## src/rtl/bist_adder_pkg.sv

```systemverilog
// Shared definitions for the self-testing adder: FSM states, vector count
// and the built-in vector table.
package bist_adder_pkg;

    typedef enum logic [1:0] {
        IDLE,
        RUN,
        DONE
    } state_t;

    localparam int unsigned NUM_VEC = 8;

    typedef enum logic [2:0] {
        F_X,
        F_Y,
        F_CIN,
        F_SUM,
        F_COUT
    } vec_field_t;

    // One field of built-in vector k for a given adder width; single-bit
    // fields come back in bit 0, multi-bit fields are masked to width.
    function automatic logic [63:0] vec_field(input int unsigned width,
                                              input logic [2:0]  k,
                                              input vec_field_t  f);
        logic [63:0] ones;
        logic [63:0] p5;
        logic [63:0] pa;
        logic [63:0] vx;
        logic [63:0] vy;
        logic [63:0] vs;
        logic        vc;
        logic        vo;
        ones = '1;
        if (width < 64) ones = (64'd1 << width) - 64'd1;
        p5 = {32{2'b01}} & ones;
        pa = {32{2'b10}} & ones;
        case (k)
            3'd0:    begin vx = '0;   vy = '0;   vc = 1'b0; vs = '0;   vo = 1'b0; end
            3'd1:    begin vx = '0;   vy = ones; vc = 1'b0; vs = ones; vo = 1'b0; end
            3'd2:    begin vx = '0;   vy = ones; vc = 1'b1; vs = '0;   vo = 1'b1; end
            3'd3:    begin vx = ones; vy = '0;   vc = 1'b0; vs = ones; vo = 1'b0; end
            3'd4:    begin vx = ones; vy = '0;   vc = 1'b1; vs = '0;   vo = 1'b1; end
            3'd5:    begin vx = ones; vy = ones; vc = 1'b1; vs = ones; vo = 1'b1; end
            3'd6:    begin vx = p5;   vy = p5;   vc = 1'b0; vs = pa;   vo = 1'b0; end
            default: begin vx = pa;   vy = pa;   vc = 1'b1; vs = p5;   vo = 1'b1; end
        endcase
        case (f)
            F_X:     return vx;
            F_Y:     return vy;
            F_CIN:   return {63'd0, vc};
            F_SUM:   return vs;
            default: return {63'd0, vo};
        endcase
    endfunction

endpackage

```

## src/rtl/adder_n.sv

```systemverilog
// Purely combinational WIDTH-bit adder with carry in/out.
module adder_n #(
    parameter int unsigned WIDTH = 16
) (
    input  logic [WIDTH-1:0] a,
    input  logic [WIDTH-1:0] b,
    input  logic             cin,
    output logic [WIDTH-1:0] sum,
    output logic             cout
);

    assign {cout, sum} = {1'b0, a} + {1'b0, b} + (WIDTH+1)'(cin);

endmodule

```

## src/rtl/bist_adder_n.sv

```systemverilog
// Registered-operand adder with a built-in self-test that applies eight
// fixed vectors and records which of them miscompared.
module bist_adder_n
    import bist_adder_pkg::*;
#(
    parameter  int unsigned WIDTH   = 16,
    localparam int unsigned NUM_VEC = bist_adder_pkg::NUM_VEC
) (
    input  logic               clk,
    input  logic               rst_n,
    input  logic               en,
    input  logic               test_en,
    input  logic               start,
    input  logic               inj_fault,
    input  logic [WIDTH-1:0]   x,
    input  logic [WIDTH-1:0]   y,
    input  logic               c0,
    output logic [WIDTH-1:0]   sum,
    output logic               carry_out,
    output logic               busy,
    output logic               done,
    output logic               pass,
    output logic [NUM_VEC-1:0] fail_mask,
    output logic [2:0]         first_fail
);

    state_t           state;
    state_t           state_nxt;
    logic [3:0]       vec_idx;
    logic [WIDTH-1:0] a_q;
    logic [WIDTH-1:0] b_q;
    logic             cin_q;
    logic             launch;
    logic             advance;
    logic [2:0]       cur_k;
    logic [2:0]       chk_k;
    logic [WIDTH-1:0] exp_sum;
    logic             exp_cout;
    logic             miscmp;

    always_comb begin
        state_nxt = state;
        launch    = 1'b0;
        if (!en || !test_en) begin
            state_nxt = IDLE;
        end else begin
            case (state)
                IDLE, DONE: begin
                    if (start) begin
                        state_nxt = RUN;
                        launch    = 1'b1;
                    end
                end
                RUN:     if (vec_idx == 4'(NUM_VEC)) state_nxt = DONE;
                default: state_nxt = IDLE;
            endcase
        end
    end

    always_ff @(posedge clk or negedge rst_n) begin
        if (!rst_n) state <= IDLE;
        else        state <= state_nxt;
    end

    // vec_idx is the vector loaded at the next edge; the one one behind it
    // is the vector whose result is currently on sum/carry_out.
    assign advance  = (state == RUN) && en && test_en;
    assign cur_k    = vec_idx[2:0];
    assign chk_k    = cur_k - 3'd1;
    assign exp_sum  = WIDTH'(vec_field(WIDTH, chk_k, F_SUM));
    assign exp_cout = 1'(vec_field(WIDTH, chk_k, F_COUT));
    assign miscmp   = {carry_out ^ inj_fault, sum} != {exp_cout, exp_sum};

    always_ff @(posedge clk or negedge rst_n) begin
        if (!rst_n) begin
            vec_idx    <= '0;
            fail_mask  <= '0;
            first_fail <= '0;
        end else if (launch) begin
            vec_idx    <= '0;
            fail_mask  <= '0;
            first_fail <= '0;
        end else if (advance) begin
            if (vec_idx != 4'd0) begin
                fail_mask[chk_k] <= miscmp;
                if (miscmp && (fail_mask == '0)) first_fail <= chk_k;
            end
            if (vec_idx != 4'(NUM_VEC)) vec_idx <= vec_idx + 4'd1;
        end
    end

    always_ff @(posedge clk or negedge rst_n) begin
        if (!rst_n) begin
            a_q   <= '0;
            b_q   <= '0;
            cin_q <= 1'b0;
        end else if (!en) begin
            a_q   <= '0;
            b_q   <= '0;
            cin_q <= 1'b0;
        end else if (!test_en) begin
            a_q   <= x;
            b_q   <= y;
            cin_q <= c0;
        end else if (advance && (vec_idx != 4'(NUM_VEC))) begin
            a_q   <= WIDTH'(vec_field(WIDTH, cur_k, F_X));
            b_q   <= WIDTH'(vec_field(WIDTH, cur_k, F_Y));
            cin_q <= 1'(vec_field(WIDTH, cur_k, F_CIN));
        end
    end

    adder_n #(.WIDTH(WIDTH)) u_adder (
        .a    (a_q),
        .b    (b_q),
        .cin  (cin_q),
        .sum  (sum),
        .cout (carry_out)
    );

    assign busy = (state == RUN);
    assign done = (state == DONE);
    assign pass = done && (fail_mask == '0);

endmodule

```

## config.mk

```make
export PLATFORM = asap7
export DESIGN_NAME = bist_adder_n
export DESIGN_NICKNAME = d
export VERILOG_FILES = /design/src/rtl/bist_adder_pkg.sv /design/src/rtl/adder_n.sv /design/src/rtl/bist_adder_n.sv
export SDC_FILE = /design/constraint.sdc
export NUM_CORES = 1
export LEC_CHECK = 0
export BUFFER_PORTS_ARGS = -buffer_cell BUFx2_ASAP7_75t_R
export CAP_MARGIN = 15
export CORE_UTILIZATION = 35
export CORNER = BC
export CTS_CLUSTER_DIAMETER = 10
export DETAILED_ROUTE_END_ITERATION = 6
export GPL_ROUTABILITY_DRIVEN = 1
export SLEW_MARGIN = 40
export SYNTH_ARGS = -nofsm -noshare
export SYNTH_HDL_FRONTEND = slang
export SYNTH_SLANG_ARGS = --single-unit
```

## constraint.sdc

```tcl
# times in ps, capacitances in fF
create_clock -name clk -period 440 [get_ports clk]
set_input_delay 22 -clock clk [delete_from_list [all_inputs] [get_ports clk]]
set_output_delay 22 -clock clk [all_outputs]
set_load 2 [all_outputs]
```

== Word-level counts from Yosys, hierarchy flattened ==
Cells that the tools add are included.
Operators by class
  reductions and logical operators: 31
  $lt $le $gt $ge: 2
  add/sub/neg operators: 4
  mux-type cells: 34
  bitwise logic cells: 1
  eq/ne operators: 20
Operator list (count)
  $pmux W16 S3: 3
  $mux W16: 6
  $mux W8: 3
  $eq A3 B3 Y1 const B: 6
  $reduce_or A3 Y1: 6
  $add A16 B16 Y17: 1
  $add A17 B1 Y17: 1
  $ne A17 B17 Y1: 1
  $eq A3 B2 Y1 const B: 4
  $mux W3: 4
  $mux W4: 3
  $mux W1: 9
  $bwmux W8: 1
  $logic_not A8 Y1: 1
  $reduce_bool A2 Y1: 4
  $reduce_or A4 Y1: 2
  $eq A3 B1 Y1 const B: 2
  $logic_and A1 B1 Y1: 6
  $logic_not A3 Y1: 2
  $mux W2: 3
  $reduce_and A2 Y1: 3
  $add A4 B1 Y4 const B: 1
  $eq A4 B4 Y1 const B: 1
  $lt A3 B4 Y1 const B: 1
  other kinds (17): 18
Storage, ports and cells
  flip-flop bits (word level): 50

== Longest topological paths before layout ==
Gate-level depths: netlist of run 1.
  word-level depth: 10
  depth in mapped cells: 14
  mapped depth without buffers: 13

== Hierarchy ==
A second synthesis of run 1 with hierarchy kept.
Unflattened totals
  cell total of the unflattened synthesis: 439
  area, all modules: 56.395 um^2
Modules (own cells, without submodules)
  bist_adder_n: cells each 322, times used 1, area each 42.472 um^2, seq. area each 18.954 um^2
  adder_n: cells each 117, times used 1, area each 13.924 um^2, seq. area each 0.000 um^2

== Least setup slack after synthesis of run 1 ==
OpenSTA, ideal clock, no wires.
  path type: reg2reg
  start: register b_q[0]
  end: register first_fail[0]
  stages on the path, launching flop included: 15
  path slack: 60.5 ps
  data arrival time: 364.8 ps
  required time: 425.4 ps
  setup time: 14.6 ps
  path through: DFFASRHQNx1 > FAx1 > FAx1 > MAJx2 > OA211x2 > OR4x2 > OA211x2 > XOR2x2 > INVx2 > OR5x1 > OA31x2 > AO211x2 > BUFx6f > NAND2x1 > AO21x2
On the way
  elaborated cells between the ends (all ways): 7
  classes of those cells: add/sub: 2; eq/ne: 1; bitwise: 1; reduce/logical: 3
RTL lines
  from (decl): line bist_adder_n.sv:31  | logic [WIDTH-1:0] b_q;
  from (signal assigned): line bist_adder_n.sv:103  | b_q <= y;
  from (signal assigned): line bist_adder_n.sv:107  | b_q <= WIDTH'(vec_field(WIDTH, cur_k, F_Y));
  $add A16 B16 Y17: line adder_n.sv:12  | assign {cout, sum} = {1'b0, a} + {1'b0, b} + (WIDTH+1)'(cin);
  $add A17 B1 Y17: line adder_n.sv:12
  named net sum[12]: line bist_adder_n.sv:18  | output logic [WIDTH-1:0] sum,
  $ne A17 B17 Y1: line bist_adder_n.sv:72  | assign miscmp = {carry_out ^ inj_fault, sum} != {exp_cout, exp_sum};
  $logic_and A1 B1 Y1: line bist_adder_n.sv:86  | if (miscmp && (fail_mask == '0)) first_fail <= chk_k;
  $reduce_bool A2 Y1 (no source line)
  $reduce_and A3 Y1 (no source line)
  to (signal assigned): line bist_adder_n.sv:86
  to (decl): line bist_adder_n.sv:24  | output logic [2:0] first_fail
The timed path passes the listed nets, and every way through them passes these cells.
A chain may end at the register's enable or synchronous reset.

== Final worst setup path of run 1 ==
  start: register b_q[0]
  end: register first_fail[0]
On the way
  cells in the longest elaborated chain, start to end: 7
Ends and longest elaborated chain (line)
  $add A16 B16 Y17 *: adder_n.sv:12
  $add A17 B1 Y17 *: adder_n.sv:12
  $xor A1 B1 Y1: bist_adder_n.sv:72
  $ne A17 B17 Y1 *: bist_adder_n.sv:72
  $logic_and A1 B1 Y1 *: bist_adder_n.sv:86
  $reduce_bool A2 Y1 (no source line) *
  $reduce_and A3 Y1 (no source line) *
Mark *: on every way between the ends. The rest lies on a longest branch, timed or not.

==> qor.yml, run 1 <==
area_growth_pct: 19.8
stdcell_count: 691
synthAdderAreaFrac: 0.0376
grt_pass1_wl_mm: 2.10
synth_common_cells: "INVx1 (62), DFFASRHQNx1 (50), OA211x2 (39)"
via_per_inst: 6.65
synth_cells: 456
wl_m3_um: 613
reg2regPathDepth: 13
cts-root-buf: "BUFx4"
critPathMaxFanout: 12
drv_slew: 0
post_dp_cell_area_um2: 67.9
first_iter_violations: 110
drtAntennaViolNets: 0
synth_comb_area_leader: "compound AO/OA/AOI/OAI gates"
fin_crit_sh: 0.896
die_area_um2: 227
worstPathRequired_ps: 472
wl_mm: 1.34
drt_first_pass_iters: 5
ios: 70
power.static_leakage_nw: 40.4
ff2ff_setup_slack_ps: 46
drv_cap: 0
initial_utilization: 0.354
max_freq_ghz: 2.54
antenna_cells: 0
ys_warn_count: 1
synth_top_area_frac: 0.317
clock_sinks: 50
clk_pin_slew_ps: 20
status: "finished clean"
m4_length_um: 108
rsz0062_at_grt: "no"
ys_ff_latch: 50
dieHeight_um: 15.1
timing.rr.start: "b_q[0]"
coreArea_um2: 169
place_inst: 648
synthSimpleGateAreaFrac: 0.205
vias: 4593
cts_tree: "built"
async_flop_share: 1.00
fin_crit_ps: 394
clockBufferDepth: 2
fillers: 883
syn_area_per_cell_um2: 0.131
crit_type: "register to register"
max_slew_margin: 0.692
route.detailed.drc: 0
setup_viol: 0
arrival_ps: 426
grt_pass1_vias: 4254
rr_endpoint: "first_fail[0]"
synthXorXnorAreaFrac: 0.102
endpoint: "first_fail[0]"
cp-startpoint: "b_q[0]"
fin_nets: 635
final_area_um2: 71.6
io_buffers: 69
powerDensity_mw_per_mm2: 6300
irDropWorstVdd_mv: 1.62
synth_ff_type: "DFFASRHQNx1"
postCtsSetupBuffers: 0
setup.worst_path.end_class: "register"
synth_compound_area_frac: 0.257
cts_resized: 0
fin_tns_setup_ps: 0
yosys.cell_types.count: 40
layout-drive-gt1-share: 0.484
cp-start-kind: "register"
syn_area_um2: 59.7
rows: 48
numCtsBuffers: 5
dp_hpwl_mm: 1.03
ctsHoldBuffers: 29
die_w_um: 15.1
grt_usage: 0.0728
wl_per_cell_um: 1.94
synth_area_leaders: "DFFASRHQNx1 (32%), OA211x2 (7.6%), AO21x1 (5.4%), AND2x2 (5.3%), XOR2x2 (5.1%)"
grt_max_degree: 51
worst_slew_pin_slew_ps: 98.4
fin_util: 0.424
skew_ps: 2.80
routedLengthm2_um: 583
finalHoldViolCount: 0
h-tree-depth: 2
clk_latency_ps: 45
synth_top_cell_by_area: "DFFASRHQNx1"
seq_area_frac_synth: 0.317
synth.most_common_cell: "INVx1"
overflow: 0
place_congestion: 0.536
hp-class: "primary input to register"
[worst min-delay path by stage]
stage               cells past startpoint  start     end
floorplan                               0  rst_n  a_q[0]
global placement                        1  cin_q   cin_q
detailed placement                      1  cin_q   cin_q
CTS                                     4     c0   cin_q
global route                            4   y[2]  b_q[2]
finish                                  4   y[2]  b_q[2]
[report_power, final]
group / switching, mW / internal [mW] / total [mW] / leakage, nW
Combinational: 0.101 / 0.111 / 0.212 / 34.6
Clock: 0.0553 / 0.0345 / 0.0898 / 0.516
Sequential: 0.0228 / 0.126 / 0.149 / 5.25
Total: 0.179 / 0.272 / 0.451 / 40.4
[cell type report]
type,instances,area [µm²],area share
Tie cell,50,2.19,0.0305
Tap cell,96,2.80,0.0391
Clock inverter,1,0.0729,0.00102
Timing Repair Buffer,106,8.19,0.114
Multi-Input combinational cell,318,36.0,0.502
Sequential cell,50,19.0,0.265
Clock buffer,7,0.656,0.00916
Inverter,63,2.77,0.0387
[cell families after synthesis]
| kind of cell | Yosys count |
|---|---|
| buffers and inverters | 87 |
| AOI/OAI and AO/OA | 132 |
| xor gates and xnor gates | 38 |
| and+or+nand+nor | 132 |
| other | 1 |
| DFF | 50 |
| adders and majority gates | 16 |
[cell usage in the layout, fill, tap and decap left out, types with 3 or more instances in the layout]
| cell type | netlist | final |
|---|---|---|
| AOI21x1 | 5 | 5 |
| INVx1 | 62 | 62 |
| AO211x2 | 4 | 4 |
| OR5x1 | 3 | 3 |
| DFFASRHQNx1 | 50 | 50 |
| AND3x1 | 8 | 8 |
| NAND2x1 | 29 | 29 |
| NOR2x1 | 8 | 8 |
| XOR2x2 | 19 | 19 |
| OR4x1 | 8 | 8 |
| AO221x1 | 3 | 3 |
| BUFx2 | 20 | 104 |
| OR2x2 | 14 | 14 |
| AND2x2 | 36 | 36 |
| OAI21x1 | 3 | 3 |
| MAJx2 | 14 | 14 |
| OA22x2 | 4 | 4 |
| AO21x2 | 3 | 3 |
| AO21x1 | 37 | 37 |
| OA21x2 | 18 | 18 |
| XNOR2x2 | 18 | 18 |
| NAND3x1 | 5 | 5 |
| OR3x1 | 15 | 15 |
| OA211x2 | 39 | 39 |
| TIEHIx1 | 1 | 50 |
| BUFx4 | 0 | 5 |
| AND4x1 | 3 | 3 |
| OAI22x1 | 10 | 10 |
[flip-flops by register name, indices dropped and copies added (netlist names)]
register    count
cin_q           1
fail_mask       8
vec_idx         4
a_q            16
b_q            16
state           2
first_fail      3
[routing by layer]
| layer | global-route usage | part of all wire |
|---|---|---|
| M2 | 0.180 | 0.44 |
| M6 | 0 | 0 |
| M3 | 0.137 | 0.46 |
| M5 | 0.0187 | 0.027 |
| M7 | 0 | 0 |
| M4 | 0.0204 | 0.081 |
[worst max-delay path: stages, from the launching register on]
cell and delay (ps):
DFFASRHQNx1 54, FAx1 32, FAx1 30, MAJx2 27, OA211x2 25, OR4x2 34
OA211x2 28, XOR2x2 29, INVx2 6, OR5x1 30, OA31x2 20, AO211x2 28
NAND2x1 20, AO21x2 17
[per-stage QoR]
step | worst slack [ps] | hold slack, ps | power, mW
after floorplan | 60.5 | 5.10 | 0.317
after global placement | 53.8 | 42.1 | 0.355
after detailed placement | 48.5 | 42.7 | 0.357
after CTS | 45.1 | 0.0961 | 0.450
after global routing | 34.8 | 0.695 | 0.468
final | 45.8 | 1.13 | 0.451
(Power assumes the default switching activity.)
==> run 2, diff against run 1 <==
--- a/config.mk
+++ b/config.mk
@@ -7,12 +7,12 @@
 export LEC_CHECK = 0
 export BUFFER_PORTS_ARGS = -buffer_cell BUFx2_ASAP7_75t_R
 export CAP_MARGIN = 15
+export CORE_MARGIN = 1.2
 export CORE_UTILIZATION = 35
 export CORNER = BC
 export CTS_CLUSTER_DIAMETER = 10
 export DETAILED_ROUTE_END_ITERATION = 6
 export GPL_ROUTABILITY_DRIVEN = 1
-export SLEW_MARGIN = 40
 export SYNTH_ARGS = -nofsm -noshare
 export SYNTH_HDL_FRONTEND = slang
 export SYNTH_SLANG_ARGS = --single-unit
==> qor.yml, run 2 (synthesis gave the netlist of run 1 again) <==
dieHeight_um: 15.5  # was 15.1 µm
drv_cap: 0  # unchanged
fin_tns_setup_ps: 0  # unchanged
route.detailed.drc: 0  # unchanged
wl_mm: 1.36  # was 1.34 mm
postCtsSetupBuffers: 0  # unchanged
fin_crit_ps: 392  # was 394 ps
power_mw: 0.449  # was 0.451 mW
irDropWorstVdd_mv: 1.51  # was 1.62 mV
first_iter_violations: 109  # was 110
status: "finished clean"  # unchanged
grt_pass1_wl_mm: 2.17  # was 2.10 mm
drt_first_pass_iters: 4  # was 5
rows: 47  # was 48
cp-start-kind: "register"  # unchanged
setup_viol: 0  # unchanged
overflow: 0  # unchanged
ios: 70  # unchanged
wl_per_cell_um: 1.99  # was 1.94 µm
crit_type: "register to register"  # unchanged
die_w_um: 15.5  # was 15.1 µm
ff2ff_setup_slack_ps: 48  # was 46 ps
hp-class: "primary input to register"  # unchanged
powerDensity_mw_per_mm2: 6350  # was 6300 mW/mm²
via_per_inst: 6.67  # was 6.65
cts_tree: "built"  # unchanged
clockBufferDepth: 2  # unchanged
cts-root-buf: "BUFx4"  # unchanged
worstPathRequired_ps: 472  # about the same
rsz0062_at_grt: "no"  # unchanged
power.static_leakage_nw: 39.7  # was 40.4 nW
max_freq_ghz: 2.55  # was 2.54 GHz
drtAntennaViolNets: 0  # unchanged
stdcell_count: 685  # was 691
vias: 4571  # was 4593
dp_hpwl_mm: 1.03  # about the same
grt_max_degree: 51  # unchanged
layout-drive-gt1-share: 0.481  # was 0.484
worst_slew_pin_slew_ps: 180  # was 98.4 ps
clk_pin_slew_ps: 21  # was 20 ps
fin_util: 0.429  # was 0.424
skew_ps: 2.58  # was 2.80 ps
reg_top3: "a_q: 16 flops, b_q: 16 flops, fail_mask: 8 flops"  # unchanged
cts_resized: 0  # unchanged
die_area_um2: 239  # was 227 µm²
place_congestion: 0.557  # was 0.536
place_inst: 646  # was 648
ctsHoldBuffers: 31  # was 29
coreArea_um2: 165  # was 169 µm²
setup.worst_path.end_class: "register"  # unchanged
finalHoldViolCount: 0  # unchanged
arrival_ps: 424  # was 426 ps
drv_slew: 0  # unchanged
h-tree-depth: 2  # unchanged
final_common_cell: "BUFx2"  # unchanged
fin_crit_sh: 0.891  # was 0.896
grt_pass1_vias: 4266  # was 4254
numCtsBuffers: 5  # unchanged
clock_sinks: 50  # unchanged
max_slew_margin: 0.437  # was 0.692
area_growth_pct: 18.5  # was 19.8%
clk_latency_ps: 45  # about the same
grt_usage: 0.0697  # was 0.0728
io_buffers: 69  # unchanged
antenna_cells: 0  # unchanged
critPathMaxFanout: 12  # unchanged
initial_utilization: 0.362  # was 0.354
fin_nets: 631  # was 635
final_cell_mix: "BUFx2 (102), INVx1 (62), DFFASRHQNx1 (50), TIEHIx1 (50), OA211x2 (39)"  # was BUFx2 (104), INVx1 (62), DFFASRHQNx1 (50), TIEHIx1 (50), OA211x2 (39)
[run 2: changes by cell type in the layout (fill, tap and decap cells not counted), sizes merged]
cell and delta:
BUF -4
[run 2: per-layer routing]
| layer | wire (µm) | global-route usage | share of wire | vias to the layer above |
|---|---|---|---|---|
| M7 | 0 | 0 | 0 | - |
| M4 | 114 | 0.0183 | 0.084 | 38 |
| M1 | - | - | - | 1772 |
| M2 | 590 | 0.176 | 0.43 | 2503 |
| M3 | 612 | 0.127 | 0.45 | 258 |
| M5 | 43 | 0.0194 | 0.032 | 0 |
| M6 | 0 | 0 | 0 | 0 |
[run 2: metrics by stage]
step | setup WS, ps | instance area [µm²] | hold WS, ps
6_report | 48.1 | 70.8 | 1.77
5_1_grt | 35.7 | 70.8 | 0.654
4_1_cts | 47.7 | 70.8 | 0.508
3_5_place_dp | 51.2 | 67.8 | 43.1
3_3_place_gp | 53.5 | 67.8 | 42.1
2_1_floorplan | 60.5 | 61.9 | 5.10
[run 2: final cells by class]
cell class,count,area (µm²)
Fill cell,850,94.3
Multi-Input combinational cell,318,36.0
Sequential cell,50,19.0
Timing Repair Buffer,102,7.46
Inverter,63,2.77
Tap cell,94,2.74
Tie cell,50,2.19
Clock buffer,7,0.656
Clock inverter,1,0.0729
[run 2: power breakdown]
| group | switching [mW] | leakage, nW | total (mW) | internal, mW |
|---|---|---|---|---|
| combinational | 0.102 | 34.0 | 0.210 | 0.109 |
| clock | 0.0559 | 0.516 | 0.0904 | 0.0345 |
| sequential | 0.0220 | 5.25 | 0.149 | 0.127 |
[run 2: path summary, 6_finish.rpt]
| kind | endpoint | depth (start not counted) | startpoint |
|---|---|---|---|
| max in group asynchronous | b_q[2] | 1 | rst_n |
| min in group asynchronous | a_q[13] | 1 | rst_n |
| hold / removal | b_q[4] | 4 | y[4] |
| hold reg to reg | cin_q | 1 | cin_q |
| setup reg to reg | first_fail[0] | 13 | b_q[0] |
| setup / recovery | first_fail[0] | 13 | b_q[0] |
[run 2: worst max-delay path: stages (launching register included)]
cell	delay [ps]
DFFASRHQNx1	53
FAx1	32
FAx1	29
MAJx2	27
OA211x2	25
OR4x2	34
OA211x2	28
XOR2x2	29
INVx2	6
OR5x1	30
OA31x2	20
AO211x2	28
NAND2x1	19
AO21x2	17
